### src/rtl/sat_add_arbiter.sv
// Shared signed saturating adder behind a round-robin arbiter.
// Up to NUM_REQ requesters compete for one adder. The winner's result,
// overflow flag and ID are registered and held until the single downstream
// port accepts them. A saturating counter tracks accepted overflow responses.

// Signed saturating adder: two's-complement sum clamped on overflow.
module sat_add_arbiter_sadd #(
  parameter int W = 16
) (
  input  logic [W-1:0] a,
  input  logic [W-1:0] b,
  output logic [W-1:0] result,
  output logic         ovf
);
  logic [W-1:0] sum;

  // Overflow only when both operands share a sign and the sum flips it.
  always_comb begin
    sum    = a + b;
    ovf    = (a[W-1] == b[W-1]) & (sum[W-1] != a[W-1]);
    result = sum;
    if (ovf) result = a[W-1] ? {1'b1, {(W-1){1'b0}}} : {1'b0, {(W-1){1'b1}}};
  end
endmodule

module sat_add_arbiter #(
  parameter int DATA_WIDTH = 16,
  parameter int NUM_REQ    = 4,
  parameter int ID_WIDTH   = 2,
  parameter int CNT_WIDTH  = 8
) (
  input  logic                          clk,
  input  logic                          rst_n,
  input  logic [NUM_REQ-1:0]            req_valid,
  output logic [NUM_REQ-1:0]            req_ready,
  input  logic [NUM_REQ*DATA_WIDTH-1:0] req_a,
  input  logic [NUM_REQ*DATA_WIDTH-1:0] req_b,
  output logic                          rsp_valid,
  input  logic                          rsp_ready,
  output logic [ID_WIDTH-1:0]           rsp_id,
  output logic [DATA_WIDTH-1:0]         rsp_result,
  output logic                          rsp_overflow,
  output logic [CNT_WIDTH-1:0]          ovf_count,
  input  logic                          ovf_clear
);
  localparam int PTR_W = (NUM_REQ > 1) ? $clog2(NUM_REQ) : 1;

  typedef enum logic {IDLE = 1'b0, HOLD = 1'b1} state_e;

  typedef struct packed {
    logic [ID_WIDTH-1:0]   id;
    logic [DATA_WIDTH-1:0] result;
    logic                  ovf;
  } rsp_t;

  state_e               state_q, state_d;
  rsp_t                 rsp_q, rsp_d;
  logic [PTR_W-1:0]     rr_ptr_q, rr_ptr_d;
  logic [CNT_WIDTH-1:0] ovf_cnt_q, ovf_cnt_d;

  logic [NUM_REQ-1:0][DATA_WIDTH-1:0] a_arr, b_arr;
  logic [DATA_WIDTH-1:0]              a_sel, b_sel, sum_sat;
  logic                               sum_ovf;
  logic                               rsp_hs, accept_en, grant_any, grant;
  logic [PTR_W-1:0]                   grant_idx;
  logic [PTR_W:0]                     scan_idx;

  assign a_arr = req_a;
  assign b_arr = req_b;

  // A response leaves when held and accepted; a new one may enter the same cycle.
  assign rsp_hs    = (state_q == HOLD) & rsp_ready;
  assign accept_en = (state_q == IDLE) | rsp_hs;
  assign grant     = accept_en & grant_any;

  // Round-robin search from rr_ptr upward; scanning downward lets the
  // closest valid requester overwrite farther ones.
  always_comb begin
    grant_any = 1'b0;
    grant_idx = '0;
    scan_idx  = '0;
    for (int k = NUM_REQ - 1; k >= 0; k--) begin
      scan_idx = {1'b0, rr_ptr_q} + (PTR_W+1)'(k);
      if (scan_idx >= (PTR_W+1)'(NUM_REQ)) scan_idx = scan_idx - (PTR_W+1)'(NUM_REQ);
      if (req_valid[scan_idx[PTR_W-1:0]]) begin
        grant_any = 1'b1;
        grant_idx = scan_idx[PTR_W-1:0];
      end
    end
  end

  // Grant is combinational but forced off while reset is asserted.
  always_comb begin
    req_ready = '0;
    if (grant && rst_n) req_ready = NUM_REQ'(1) << grant_idx;
  end

  assign a_sel = a_arr[grant_idx];
  assign b_sel = b_arr[grant_idx];

  sat_add_arbiter_sadd #(.W(DATA_WIDTH)) u_sadd (
    .a      (a_sel),
    .b      (b_sel),
    .result (sum_sat),
    .ovf    (sum_ovf)
  );

  // Next-state: load response on grant, drop to IDLE when drained with no new grant.
  always_comb begin
    state_d  = state_q;
    rsp_d    = rsp_q;
    rr_ptr_d = rr_ptr_q;
    if (grant) begin
      state_d      = HOLD;
      rsp_d.id     = ID_WIDTH'(grant_idx);
      rsp_d.result = sum_sat;
      rsp_d.ovf    = sum_ovf;
      rr_ptr_d     = (grant_idx == PTR_W'(NUM_REQ - 1)) ? '0 : grant_idx + PTR_W'(1);
    end else if (rsp_hs) begin
      state_d = IDLE;
    end
  end

  // Overflow event counter: clear wins, otherwise saturating increment.
  always_comb begin
    ovf_cnt_d = ovf_cnt_q;
    if (ovf_clear)                             ovf_cnt_d = '0;
    else if (rsp_hs && rsp_q.ovf && !(&ovf_cnt_q)) ovf_cnt_d = ovf_cnt_q + CNT_WIDTH'(1);
  end

  // All state, with asynchronous active-low reset.
  always_ff @(posedge clk or negedge rst_n) begin
    if (!rst_n) begin
      state_q   <= IDLE;
      rsp_q     <= '0;
      rr_ptr_q  <= '0;
      ovf_cnt_q <= '0;
    end else begin
      state_q   <= state_d;
      rsp_q     <= rsp_d;
      rr_ptr_q  <= rr_ptr_d;
      ovf_cnt_q <= ovf_cnt_d;
    end
  end

  assign rsp_valid    = (state_q == HOLD);
  assign rsp_id       = rsp_q.id;
  assign rsp_result   = rsp_q.result;
  assign rsp_overflow = rsp_q.ovf;
  assign ovf_count    = ovf_cnt_q;

endmodule

### config.mk
export PLATFORM = asap7
export DESIGN_NAME = sat_add_arbiter
export DESIGN_NICKNAME = d
export VERILOG_FILES = /design/src/rtl/sat_add_arbiter.sv
export SDC_FILE = /design/constraint.sdc
export NUM_CORES = 1
export LEC_CHECK = 0
export ABC_AREA = 1
export BUFFER_PORTS_ARGS = -buffer_cell BUFx2_ASAP7_75t_R
export CORE_UTILIZATION = 51
export CORNER = BC
export CTS_BUF_LIST = BUFx2_ASAP7_75t_R BUFx4_ASAP7_75t_R BUFx8_ASAP7_75t_R
export DETAILED_ROUTE_END_ITERATION = 10
export GPL_TIMING_DRIVEN = 0
export PLACE_DENSITY = 0.92
export REMOVE_ABC_BUFFERS = 1
export SLEW_MARGIN = 15
export SYNTH_ARGS = -nofsm -noshare
export SYNTH_HDL_FRONTEND = slang
export SYNTH_SLANG_ARGS = --single-unit
### constraint.sdc
# times in ps, capacitances in fF
create_clock -name clk -period 380 [get_ports clk]
set_input_delay 57 -clock clk [delete_from_list [all_inputs] [get_ports clk]]
set_output_delay 57 -clock clk [all_outputs]
set_load 1 [all_outputs]
# Word-level counts from Yosys, hierarchy flattened
# Index checks and enable logic that the tools add are counted.
# classes
n_bitwise,5
n_reduce_logical,7
n_eq_ne,3
shifts,1
magnitude_cmp,9
add_sub_neg,10
n_mux,32
# op_table
op,count
$bmux W16 S2,2
$mux W16,4
$mux W2,9
$add A16 B16 Y16,1
$mux W8,2
$lt A2 B3 Y1 const B,5
$mux W1,10
$ge A3 B3 Y1 const B,3
$add A8 B1 Y8 const B,1
$bmux W1 S2,4
$reduce_and A8 Y1,1
$sub A2 B1 Y2 const B,4
$add A2 B2 Y3 const B,2
$mux W4,1
$reduce_bool A2 Y1,2
$shl A1 B2 Y4 const A,1
$add A2 B1 Y3 const B,1
$and A1 B1 Y1,3
$ge A2 B3 Y1 const B,1
$logic_and A1 B1 Y1,3
$add A2 B1 Y2 const B,1
$eq A2 B2 Y1 const B,1
$eq A1 B1 Y1,1
$logic_not A1 Y1,1
other kinds (3),3
# totals
output_inout_bits,32
regBits,30
wordCells,73
in_bits,136

# Depth between registers and ports, before layout
# Gate-level depths: netlist (run 1).
# logic_depth
word_depth,15
depth_mapped,24
ltp_nobuf,20

# Modules after synthesis
# A second synthesis (run 1) with hierarchy kept.
# hier_totals
hier_cells,806
hier_area_um2,80.977
# by_module_without_submodules
mod,n_inst,seq_area_each_um2,area_each_um2,cells_per_inst
sat_add_arbiter,1,11.372,57.299,586
sat_add_arbiter_sadd,1,0.000,23.678,220

# Worst setup path before layout (run 1)
# Ideal clock, no wire load.
# synth_path
kind,register to register
from,register rr_ptr_q[0]
to,"register rsp_q, in the netlist rsp_result[12]"
required_ps,364.7
slack_ps,-20.6
setup_time_ps,15.3
stages_incl_launch_ff,22
t_arrival_ps,385.3
path_buffers,4
period_less_slack_ps,400.6
cell_sequence,DFFASRHQNx1 BUFx6f BUFx12f XOR2x1 OAI21x1 NAND2x2 NOR2x1 AOI21x1 AOI21x1 BUFx6f NAND2x1 AOI21x1 NOR2x1 XNOR2x2 NOR2x2 AOI21x1 INVx2 OAI21x1 NAND3x2 BUFx3 OAI21x1 AOI21x1
# synth_via
elab_chain_cells,15
word_cells_on_any_way,42
classes_between,add/sub: 8; order compare: 4; eq/ne: 2; mux: 26; bitwise: 2
# synth_rtl
item,line_no,source
"start, declared",58,"logic [PTR_W-1:0] rr_ptr_q, rr_ptr_d;"
"start signal, assigned",141,rr_ptr_q <= rr_ptr_d;
$add A2 B2 Y3,83,"scan_idx = {1'b0, rr_ptr_q} + (PTR_W+1)'(k);"
$ge A3 B3 Y1 / $sub A2 B1 Y2 (equally long branches),84,if (scan_idx >= (PTR_W+1)'(NUM_REQ)) scan_idx = scan_idx - (PTR_W+1)'(NUM_REQ);
$mux W2,84,
$bmux W1 S2,85,if (req_valid[scan_idx[PTR_W-1:0]]) begin
$mux W1 (implied by the code),85,
$mux W2 (4 in a row),85,
$bmux W16 S2 (on tied branches),"98, 99",
$mux W16 (on tied branches),"98, 99",
$add A16 B16 Y16,19,sum = a + b;
$ne A1 B1 Y1,20,ovf = (a[W-1] == b[W-1]) & (sum[W-1] != a[W-1]);
$and A1 B1 Y1,20,
$mux W16,22,"if (ovf) result = a[W-1] ? {1'b1, {(W-1){1'b0}}} : {1'b0, {(W-1){1'b1}}};"
"end signal, assigned",140,rsp_q <= rsp_d;
"end, declared",57,"rsp_t rsp_q, rsp_d;"
# Several ways; a longest one is shown, not always the timed one. The select of a mux whose other input is x is not followed.
# A chain may end at the register's enable or synchronous reset.

# Final worst setup path (run 1)
# layout_path
from,register rr_ptr_q[0]
to,"register rsp_q, in the netlist rsp_result[10]"
# Same word-level chain as after synthesis.

==> impl_metrics.tcl, run 1 <==
set metrics [dict create \
    cp.depth 25 \
    worst_pin_slew_ps 114 \
    path_delay_family "compound AO/OA/AOI/OAI gates" \
    root_buffer "BUFx4" \
    finalCritPeriodShare 1.15 \
    finalSetupTns_ps -916 \
    fin_util 0.711 \
    syn_avg_cell_area_um2 0.106 \
    grt_max_degree 38 \
    max_stage_delay_ps 46 \
    cp.buffers_inverters 8 \
    seq_area_um2 11.4 \
    grt_pass1_vias 6851 \
    clk_path_buf_depth 2 \
    syn_inst 752 \
    ys_seq_elements 30 \
    ant_nets 0 \
    die_w_um 14.5 \
    grt_usage 0.110 \
    fin_skew_ps 1.88 \
    slowest_stage "DFFASRHQNx1" \
    slew_violations 0 \
    cts_tree "done" \
    nets 1169 \
    num-fill-cells 645 \
    htreeDepth 2 \
    grt_setup_unrepaired "true" \
    relSlewSlack 0.643 \
    m3WireLength_um 976 \
    path_clk_slew_ps 14 \
    critPathLaunch "rr_ptr_q[0]" \
    syn_to_final_growth_pct 35.0 \
    hp-class "in -> async" \
    path_common_cell "OAI21x1" \
    r2r-start "rr_ptr_q[0]" \
    multi_input_area_um2 59.4 \
    synth_area_um2 79.4 \
    hold_violations 0 \
    setup_viol 17 \
    firstDrtPassIters 4 \
    r2r_cells 25 \
    grt_overflow 0 \
    io_buffers 167 \
    num_rows 45 \
    clock-sinks 30 \
    drive_above_1_share 0.376 \
    reg2reg_slack_ps -57 \
    yosysSeqAreaShare 0.143 \
    dp_hpwl_um 1370 \
    dieArea_um2 210 \
    n_antenna_cell 0 \
    initial_core_util 0.526 \
    path_max_fanout 8 \
    wl_per_cell_um 1.71 \
    route.m4.wl_um 230 \
    gp_congestion 0.573 \
    fin_ws_ps -56.8 \
    end_kind "flip-flop" \
    violations "negative setup slack" \
    reg2reg_to "rsp_result[10]" \
    wl_um 1920 \
    core-area_um2 151 \
    stdcell_area_um2 107 \
    dpl-instance-area_um2 94.9 \
    insertion_delay_ps 40 \
    vias 7010 \
    fin_crit_ps 437 \
    cts_buffers 5 \
    status "finished, violations left" \
    ys_types 38 \
    m2Wirelength_um 617 \
    grt_pass1_wl_um 3070 \
    ys_warn_count 1 \
    critical_path_class "reg -> reg" \
    die_h_um 14.5 \
    fmax_mhz 2290 \
    worstPathRequired_ps 415 \
    io_pins 168 \
    post-place-ws_ps -185 \
    drc 0 \
    worst_ep_arrival_time_ps 472 \
    start_kind "flip-flop" \
    drv_cap 0 \
    vias_per_cell 6.24 \
    drt_iter0_drc 51 \
]
-- kinds of logic (layout without fill, tap and decap cells) --
group | after synthesis | in the layout | share of synthesized area
xor+xnor | 26 | 26 | 0.0529
other cells | 1 | 30 | 0.000551
simple gates | 346 | 346 | 0.408
fa+ha+maj | 2 | 2 | 0.00422
buf+inv | 164 | 416 | 0.123
flops | 30 | 30 | 0.143
compound gates | 183 | 183 | 0.268
-- metrics by stage --
step	hold slack, ps	std cells
2_1_floorplan	38.6	750
3_3_place_gp	40.1	1007
3_5_place_dp	41.3	1022
4_1_cts	33.7	1103
5_1_grt	34.8	1123
6_report	31.1	1123
-- final cells by class --
cell class              instances  area share
clock buffers                   7     0.00707
inverters                     133      0.0572
clock inverters                 1    0.000544
tie cells                      30      0.0122
flip-flops and latches         30       0.106
multi-input cells             557       0.554
well taps                      90      0.0245
repair buffers                275       0.239
-- synth_stat cells (all sizes together) --
| library cell | count | area, um2 |
|---|---|---|
| NAND2 | 170 | 15.7 |
| NOR2 | 137 | 12.6 |
| INV | 133 | 5.95 |
| AOI21 | 87 | 10.1 |
| OAI21 | 66 | 7.70 |
| BUF | 31 | 3.82 |
| DFFASRHQN | 30 | 11.4 |
| XOR2 | 20 | 3.24 |
| AND2 | 14 | 1.22 |
| AND3 | 12 | 1.05 |
| AO21 | 10 | 0.875 |
| OA21 | 9 | 0.919 |
| XNOR2 | 6 | 0.962 |
| NOR3 | 5 | 0.802 |
| AOI22 | 4 | 0.583 |
| AOI211 | 3 | 0.525 |
| OR2 | 3 | 0.262 |
| AO221 | 2 | 0.292 |
| AO22 | 2 | 0.262 |
| NAND3 | 2 | 0.452 |
| AND4 | 1 | 0.102 |
| FA | 1 | 0.204 |
| MAJ | 1 | 0.131 |
| OR3 | 1 | 0.0875 |
| OR5 | 1 | 0.117 |
| TIEHI | 1 | 0.0437 |
-- registers in the layout (all words and copies together), names as in the netlist --
register	cells
ovf_count	8
rr_ptr_q	2
rsp_id	2
rsp_overflow	1
rsp_result	16
rsp_valid	1
-- what timing repair did --
action,CTS,global route
cloned,6,1
endpoints found under the setup margin,21,17
hold buffers,0,0
pin swaps,66,28
setup buffers,67,19
gates resized for setup,52,11
-- worst max-delay path by stage --
stage	endpoint	slack [ps]
after floorplan	rsp_overflow	-280
after global placement	rsp_result[2]	-363
after detailed placement	rsp_overflow	-185
after CTS	rsp_overflow	-35
after global routing	rsp_result[14]	-69
final	rsp_result[10]	-57
-- per-layer routing --
metal,vias up,track usage,share of wire
M1,2835,-,-
M2,3606,0.225,0.32
M3,477,0.239,0.51
M4,92,0.0341,0.12
M5,0,0.0316,0.049
M6,0,0,0
M7,-,0,0
-- cells in the final DEF (no fill, tap or decap), types with 12 or more instances in the layout --
master       netlist  final
NOR2x1           127    120
NAND2x1          155    143
NAND2x2           15     27
NOR2x2            10     17
XOR2x2            18     18
DFFASRHQNx1       30     30
OAI21x1           66     66
AND2x2            14     14
BUFx3              5     68
AND3x1            12     12
TIEHIx1            1     30
AOI21x1           87     87
BUFx2              3    169
BUFx6f            12     20
INVx1            129    124
Power of run 1 is left out: the tool's default activity adds up to more than one toggle a clock period on the data nets, which glitch-free logic cannot reach.
==> run 2, diff against run 1 <==
SYNTH_HIERARCHICAL = 1   (was not set)
SYNTH_MINIMUM_KEEP_SIZE = 0   (was not set)
==> impl_metrics.tcl, run 2 <==
set metrics [dict create \
    violations "negative setup slack" \
    synth_flop_cell "DFFASRHQNx1" \
    syn_to_final_growth_pct 36.3 \
    setup_viol 17 \
    io_buffers 167 \
    path_clk_slew_ps 15 \
    synthArstFlopShare 1.00 \
    fin_ws_ps -54.3 \
    worst_ep_arrival_time_ps 461 \
    final_common_cell "INVx1" \
    synth_area_um2 81.0 \
    largest_reg_flops 16 \
    stdcell_area_um2 110 \
    die_w_um 14.6 \
    slowest_stage "DFFASRHQNx1" \
    ys_seq_elements 30 \
    synth_area_leaders "OAI21x1 (16%), AOI21x1 (14%), DFFASRHQNx1 (14%)" \
    dp_hpwl_um 1390 \
    path_delay_family "buffers and inverters" \
    hold_violations 0 \
    worstPathRequired_ps 407 \
    yosys.area.top_type_share 0.156 \
    die_h_um 14.6 \
    grt_overflow 0 \
    drive_above_1_share 0.374 \
    grt_pass1_vias 7129 \
    mostFrequentLayoutCells "INVx1 (185), BUFx2 (168), NOR2x1 (117), OAI21x1 (108), AOI21x1 (98)" \
    ys_top_cells_by_count "INVx1 (188), NOR2x1 (125), OAI21x1 (108), AOI21x1 (98), NAND2x1 (94)" \
    worst_pin_slew_ps 118 \
    nets 1215 \
    core-area_um2 156 \
    path_max_fanout 27 \
    initial_core_util 0.520 \
    vias 7411 \
    wl_um 2050 \
    grt_pass1_wl_um 3160 \
    cts_tree "done" \
    ys_types 29 \
    fin_skew_ps 2.27 \
    io_pins 168 \
    n_antenna_cell 0 \
    root_buffer "BUFx4" \
    htreeDepth 2 \
    m3WireLength_um 1050 \
    wl_per_cell_um 1.75 \
    vias_per_cell 6.33 \
    gp_congestion 0.595 \
    fmax_mhz 2300 \
    drt_iter0_drc 130 \
    fin_crit_ps 434 \
    end_kind "flip-flop" \
    cts_buffers 5 \
    min_from "rsp_ready" \
    max_stage_delay_ps 44 \
    drv_cap 0 \
    dpl-instance-area_um2 96.9 \
    synth_area_leader_cell "OAI21x1" \
    hp-class "in -> reg" \
    critPathLaunch "rr_ptr_q[0]" \
    r2r-start "rr_ptr_q[0]" \
    ys_warn_count 33 \
    num_rows 46 \
    relSlewSlack 0.630 \
    ant_nets 0 \
    grt_setup_unrepaired "true" \
    drc 0 \
    path_common_cell "NAND2x2" \
    clk_path_buf_depth 2 \
    syn_inst 806 \
    cts_hold_buf 0 \
    syn_avg_cell_area_um2 0.100 \
    insertion_delay_ps 41 \
    status "finished, violations left" \
    route.m4.wl_um 231 \
    grt_usage 0.113 \
    finalCritPeriodShare 1.14 \
    m2Wirelength_um 634 \
    firstDrtPassIters 4 \
    critical_path_class "reg -> reg" \
    slew_violations 0 \
    synth.most_common_cell "INVx1" \
    clock-sinks 30 \
    dieArea_um2 213 \
    cp.buffers_inverters 8 \
    start_kind "flip-flop" \
    yosysSeqAreaShare 0.140 \
    grt_max_degree 35 \
]
[run 2: path summary, 6_finish.rpt]
path | end | slack (ps) | cells past startpoint
worst min-delay path | rsp_valid | 25 | 2
max in group asynchronous | rsp_result[14] | 326 | 1
min in group asynchronous | rsp_valid | 31 | 1
worst max-delay path | rsp_result[12] | -54 | 25
worst max register to register | rsp_result[12] | -54 | 25
worst min register to register | rsp_id[0] | 39 | 1
[run 2: layout make-up]
cell class,count,area [um2]
repair buffers,270,25.1
repair inverters,1,0.117
fillers,718,45.2
well taps,92,2.68
clock buffers,7,0.758
multi-input cells,546,60.2
tie cells,30,1.31
inverters,194,8.81
flip-flops and latches,30,11.4
clock inverters,1,0.0583
[run 2: logic make-up (layout without fill, tap and decap cells)]
kind of cell / count (synthesis) / after routing / synth area share
compound gates: 240 / 240 / 0.335
xor+xnor: 39 / 39 / 0.0774
fa+ha+maj: 1 / 1 / 0.00252
buf+inv: 229 / 473 / 0.146
flops: 30 / 30 / 0.140
other cells: 1 / 30 / 0.000540
simple gates: 266 / 266 / 0.298
[run 2: repair_timing]
item | in CTS | in global routing
pin swaps | 56 | 44
setup buffers | 59 | 22
cloned | 8 | 3
resized for setup | 53 | 23
endpoints found under the setup margin | 21 | 21
[run 2: metrics by stage]
step	setup slack, ps	utilization	hold slack [ps]	cells	setup TNS (ps)
2_1_floorplan	-596	-	37.2	800	-13170
3_3_place_gp	-737	0.603	38.8	1059	-16438
3_5_place_dp	-251	0.623	39.4	1071	-4302
4_1_cts	-49.8	0.688	24.6	1146	-734
5_1_grt	-64.5	0.710	23.7	1171	-1009
6_report	-54.3	0.710	24.8	1171	-855
[run 2: per-layer routing]
layer  GRT usage  up-vias  share of wire
M1             -     2958              -
M2         0.230     3813           0.31
M3         0.247      531           0.51
M4        0.0305      109           0.11
M5        0.0374        0          0.064
M6             0        0              0
M7             0        -              0
Power of run 2 is left out for the same reason.
==> run 3, diff against run 2 <==
ABC_AREA = 0   (was 1)
CORE_UTILIZATION = 49   (was 51)
==> impl_metrics.tcl, run 3 <==
set metrics [dict create \
    status "finished, violations left" \
    violations "negative setup slack" \
    drc 0 \
    die_w_um 13.4 \
    setup_viol 17 \
    slowest_stage "DFFASRHQNx1" \
    relSlewSlack 0.536 \
    dp_cells 715 \
    final_common_cell "BUFx2" \
    grt_setup_unrepaired "true" \
    mostFrequentLayoutCells "BUFx2 (167), AND2x2 (83), OA211x2 (42), INVx1 (37), AO211x2 (33)" \
    syn_to_final_growth_pct 31.3 \
    fin_skew_ps 3.12 \
    clock-sinks 30 \
    p_total_mw 2.19 \
    drt_iter0_drc 124 \
    ys_warn_count 33 \
    num_rows 41 \
    vdd_ir_drop_max_mv 7.88 \
    grt_max_degree 46 \
    fmax_mhz 2420 \
    finalSetupTns_ps -505 \
    cts_hold_buf 0 \
    syn_inst 471 \
    die_h_um 13.4 \
    vias 5523 \
    end_kind "flip-flop" \
    yosys.area.top_type_share 0.179 \
    dieArea_um2 179 \
    synth.most_common_cell "AND2x2" \
    syn_avg_cell_area_um2 0.135 \
    initial_core_util 0.505 \
    synth_area_leaders "DFFASRHQNx1 (18%), AO211x2 (12%), AND2x2 (12%)" \
    dpl-instance-area_um2 76.6 \
    ys_seq_elements 30 \
    ant_nets 0 \
    wl_per_cell_um 2.25 \
    synthArstFlopShare 1.00 \
    path_delay_family "compound AO/OA/AOI/OAI gates" \
    yosysSeqAreaShare 0.179 \
    final_cells 774 \
    synth_area_um2 63.4 \
    path_max_fanout 7 \
    start_kind "flip-flop" \
    firstDrtPassIters 4 \
    vias_per_cell 7.14 \
    fin_ws_ps -33.0 \
    insertion_delay_ps 41 \
    worstPathRequired_ps 406 \
    power_density_nw_per_um2 26200 \
    cp_cell_sequence "NAND2x1 > OA211x2 > OAI21x1 > BUFx12 > BUFx16f > AO211x2 > OA31x2 > AO211x2 > AND5x2 > OA211x2 > AOI211x1 > OA21x2 > NOR3x2 > BUFx6f > AO21x2 > AO21x1" \
    worst_pin_slew_ps 149 \
    dp_hpwl_um 1140 \
    cts_tree "done" \
    synth_flop_cell "DFFASRHQNx1" \
    num-fill-cells 581 \
    synth_area_leader_cell "DFFASRHQNx1" \
    grt_pass1_wl_um 2650 \
    fin_crit_ps 413 \
    io_buffers 167 \
    drv_cap 0 \
    grt_overflow 0 \
    drive_above_1_share 0.708 \
    cts_buffers 5 \
    cp.buffers_inverters 3 \
    worst_ep_arrival_time_ps 439 \
    leakagePower_nw 48.1 \
    io_pins 168 \
    grt_pass1_vias 5379 \
    ys_types 42 \
    gp_congestion 0.552 \
    wl_um 1740 \
    hold_violations 0 \
    clk_path_buf_depth 2 \
    stdcell_area_um2 83.3 \
    n_antenna_cell 0 \
    path_clk_slew_ps 16 \
    hp-class "in -> reg" \
    core-area_um2 126 \
    grt_usage 0.116 \
    htreeDepth 2 \
    nets 828 \
    ys_top_cells_by_count "AND2x2 (84), OA211x2 (40), INVx1 (37), AO211x2 (33), OA31x2 (32)" \
    critical_path_class "reg -> reg" \
    max_stage_delay_ps 54 \
    largest_reg_flops 16 \
    root_buffer "BUFx4" \
    slew_violations 0 \
    finalCritPeriodShare 1.09 \
]
run 3: cell types whose count changed in the layout (fill, tap and decap cells not counted), sizes merged, moves of 10 or more:
cell | before | now
OA21 | 4 | 14
AO211 | 0 | 33
AND2 | 27 | 84
AO21 | 29 | 41
OA31 | 0 | 32
OAI21 | 108 | 6
INV | 196 | 41
NAND2 | 98 | 5
BUF | 277 | 219
NOR2 | 127 | 24
AOI21 | 98 | 2
OA211 | 0 | 42
run 3: report_power, final:
part           switching, mW  internal (mW)  leakage, nW
combinational          0.780           1.12         44.2
clock                 0.0438         0.0345        0.495
sequential            0.0374          0.170         3.37
run 3: final cells by class:
cell class	instances	area, um2	share of cell area
Timing Repair Buffer	214	17.8	0.214
Clock inverter	3	0.190	0.00228
Clock buffer	5	0.510	0.00613
Tie cell	30	1.31	0.0158
Tap cell	82	2.39	0.0287
Inverter	38	1.68	0.0201
Sequential cell	30	11.4	0.137
Multi-Input combinational cell	372	48.0	0.577
run 3: worst reg2reg max path: cells and delay by family (launching register included):
| kind | cells | stage delay [ps] |
|---|---|---|
| flip-flops | 1 | 54 |
| AND/OR/NAND/NOR | 3 | 61 |
| AO/OA/AOI/OAI | 10 | 228 |
| buffers and inverters | 3 | 56 |
run 3: what timing repair did:
action                                  CTS  global route
endpoints found under the hold margin     0             0
setup buffers                            26            15
endpoints found under the setup margin   17            17
gates resized for setup                  16             2
gates cloned                              9             1
pin swaps                                18            17
run 3: path summary, 6_finish.rpt:
| check | start | endpoint | slack [ps] | depth (start not counted) |
|---|---|---|---|---|
| max | rr_ptr_q[0] | rsp_result[6] | -33 | 16 |
| min | ovf_clear | ovf_count[3] | 24 | 2 |
| max reg2reg | rr_ptr_q[0] | rsp_result[6] | -33 | 16 |
| min reg2reg | rsp_id[0] | rsp_id[0] | 39 | 1 |
| max in group asynchronous | rst_n | rr_ptr_q[1] | 323 | 1 |
| min in group asynchronous | rst_n | rsp_result[12] | 32 | 1 |
run 3: cells by family after synthesis:
logic type / share of synthesized area
flip-flops: 0.179
buffers and inverters: 0.0784
other: 0.000690
adder cells (fa/ha/maj): 0.0218
AND/OR/NAND/NOR: 0.224
XOR/XNOR: 0.0766
AO/OA/AOI/OAI: 0.419
run 3: routing by layer:
layer	vias to the layer above	routed length, um	global-route usage
M1	2096	-	-
M2	2892	542	0.221
M3	445	870	0.254
M7	-	0	0
M4	90	230	0.0490
M5	0	96	0.0410
M6	0	0	0
run 3: stage by stage:
step / utilization / hold WS [ps] / worst slack, ps
after floorplan: - / 37.1 / -159
after global placement: 0.605 / 38.5 / -230
after detailed placement: 0.611 / 38.7 / -138
after CTS: 0.651 / 23.5 / -29.4
after global routing: 0.663 / 23.2 / -40.8
final: 0.663 / 23.8 / -33.0
Note: power is estimated with default switching activity, not from simulation.
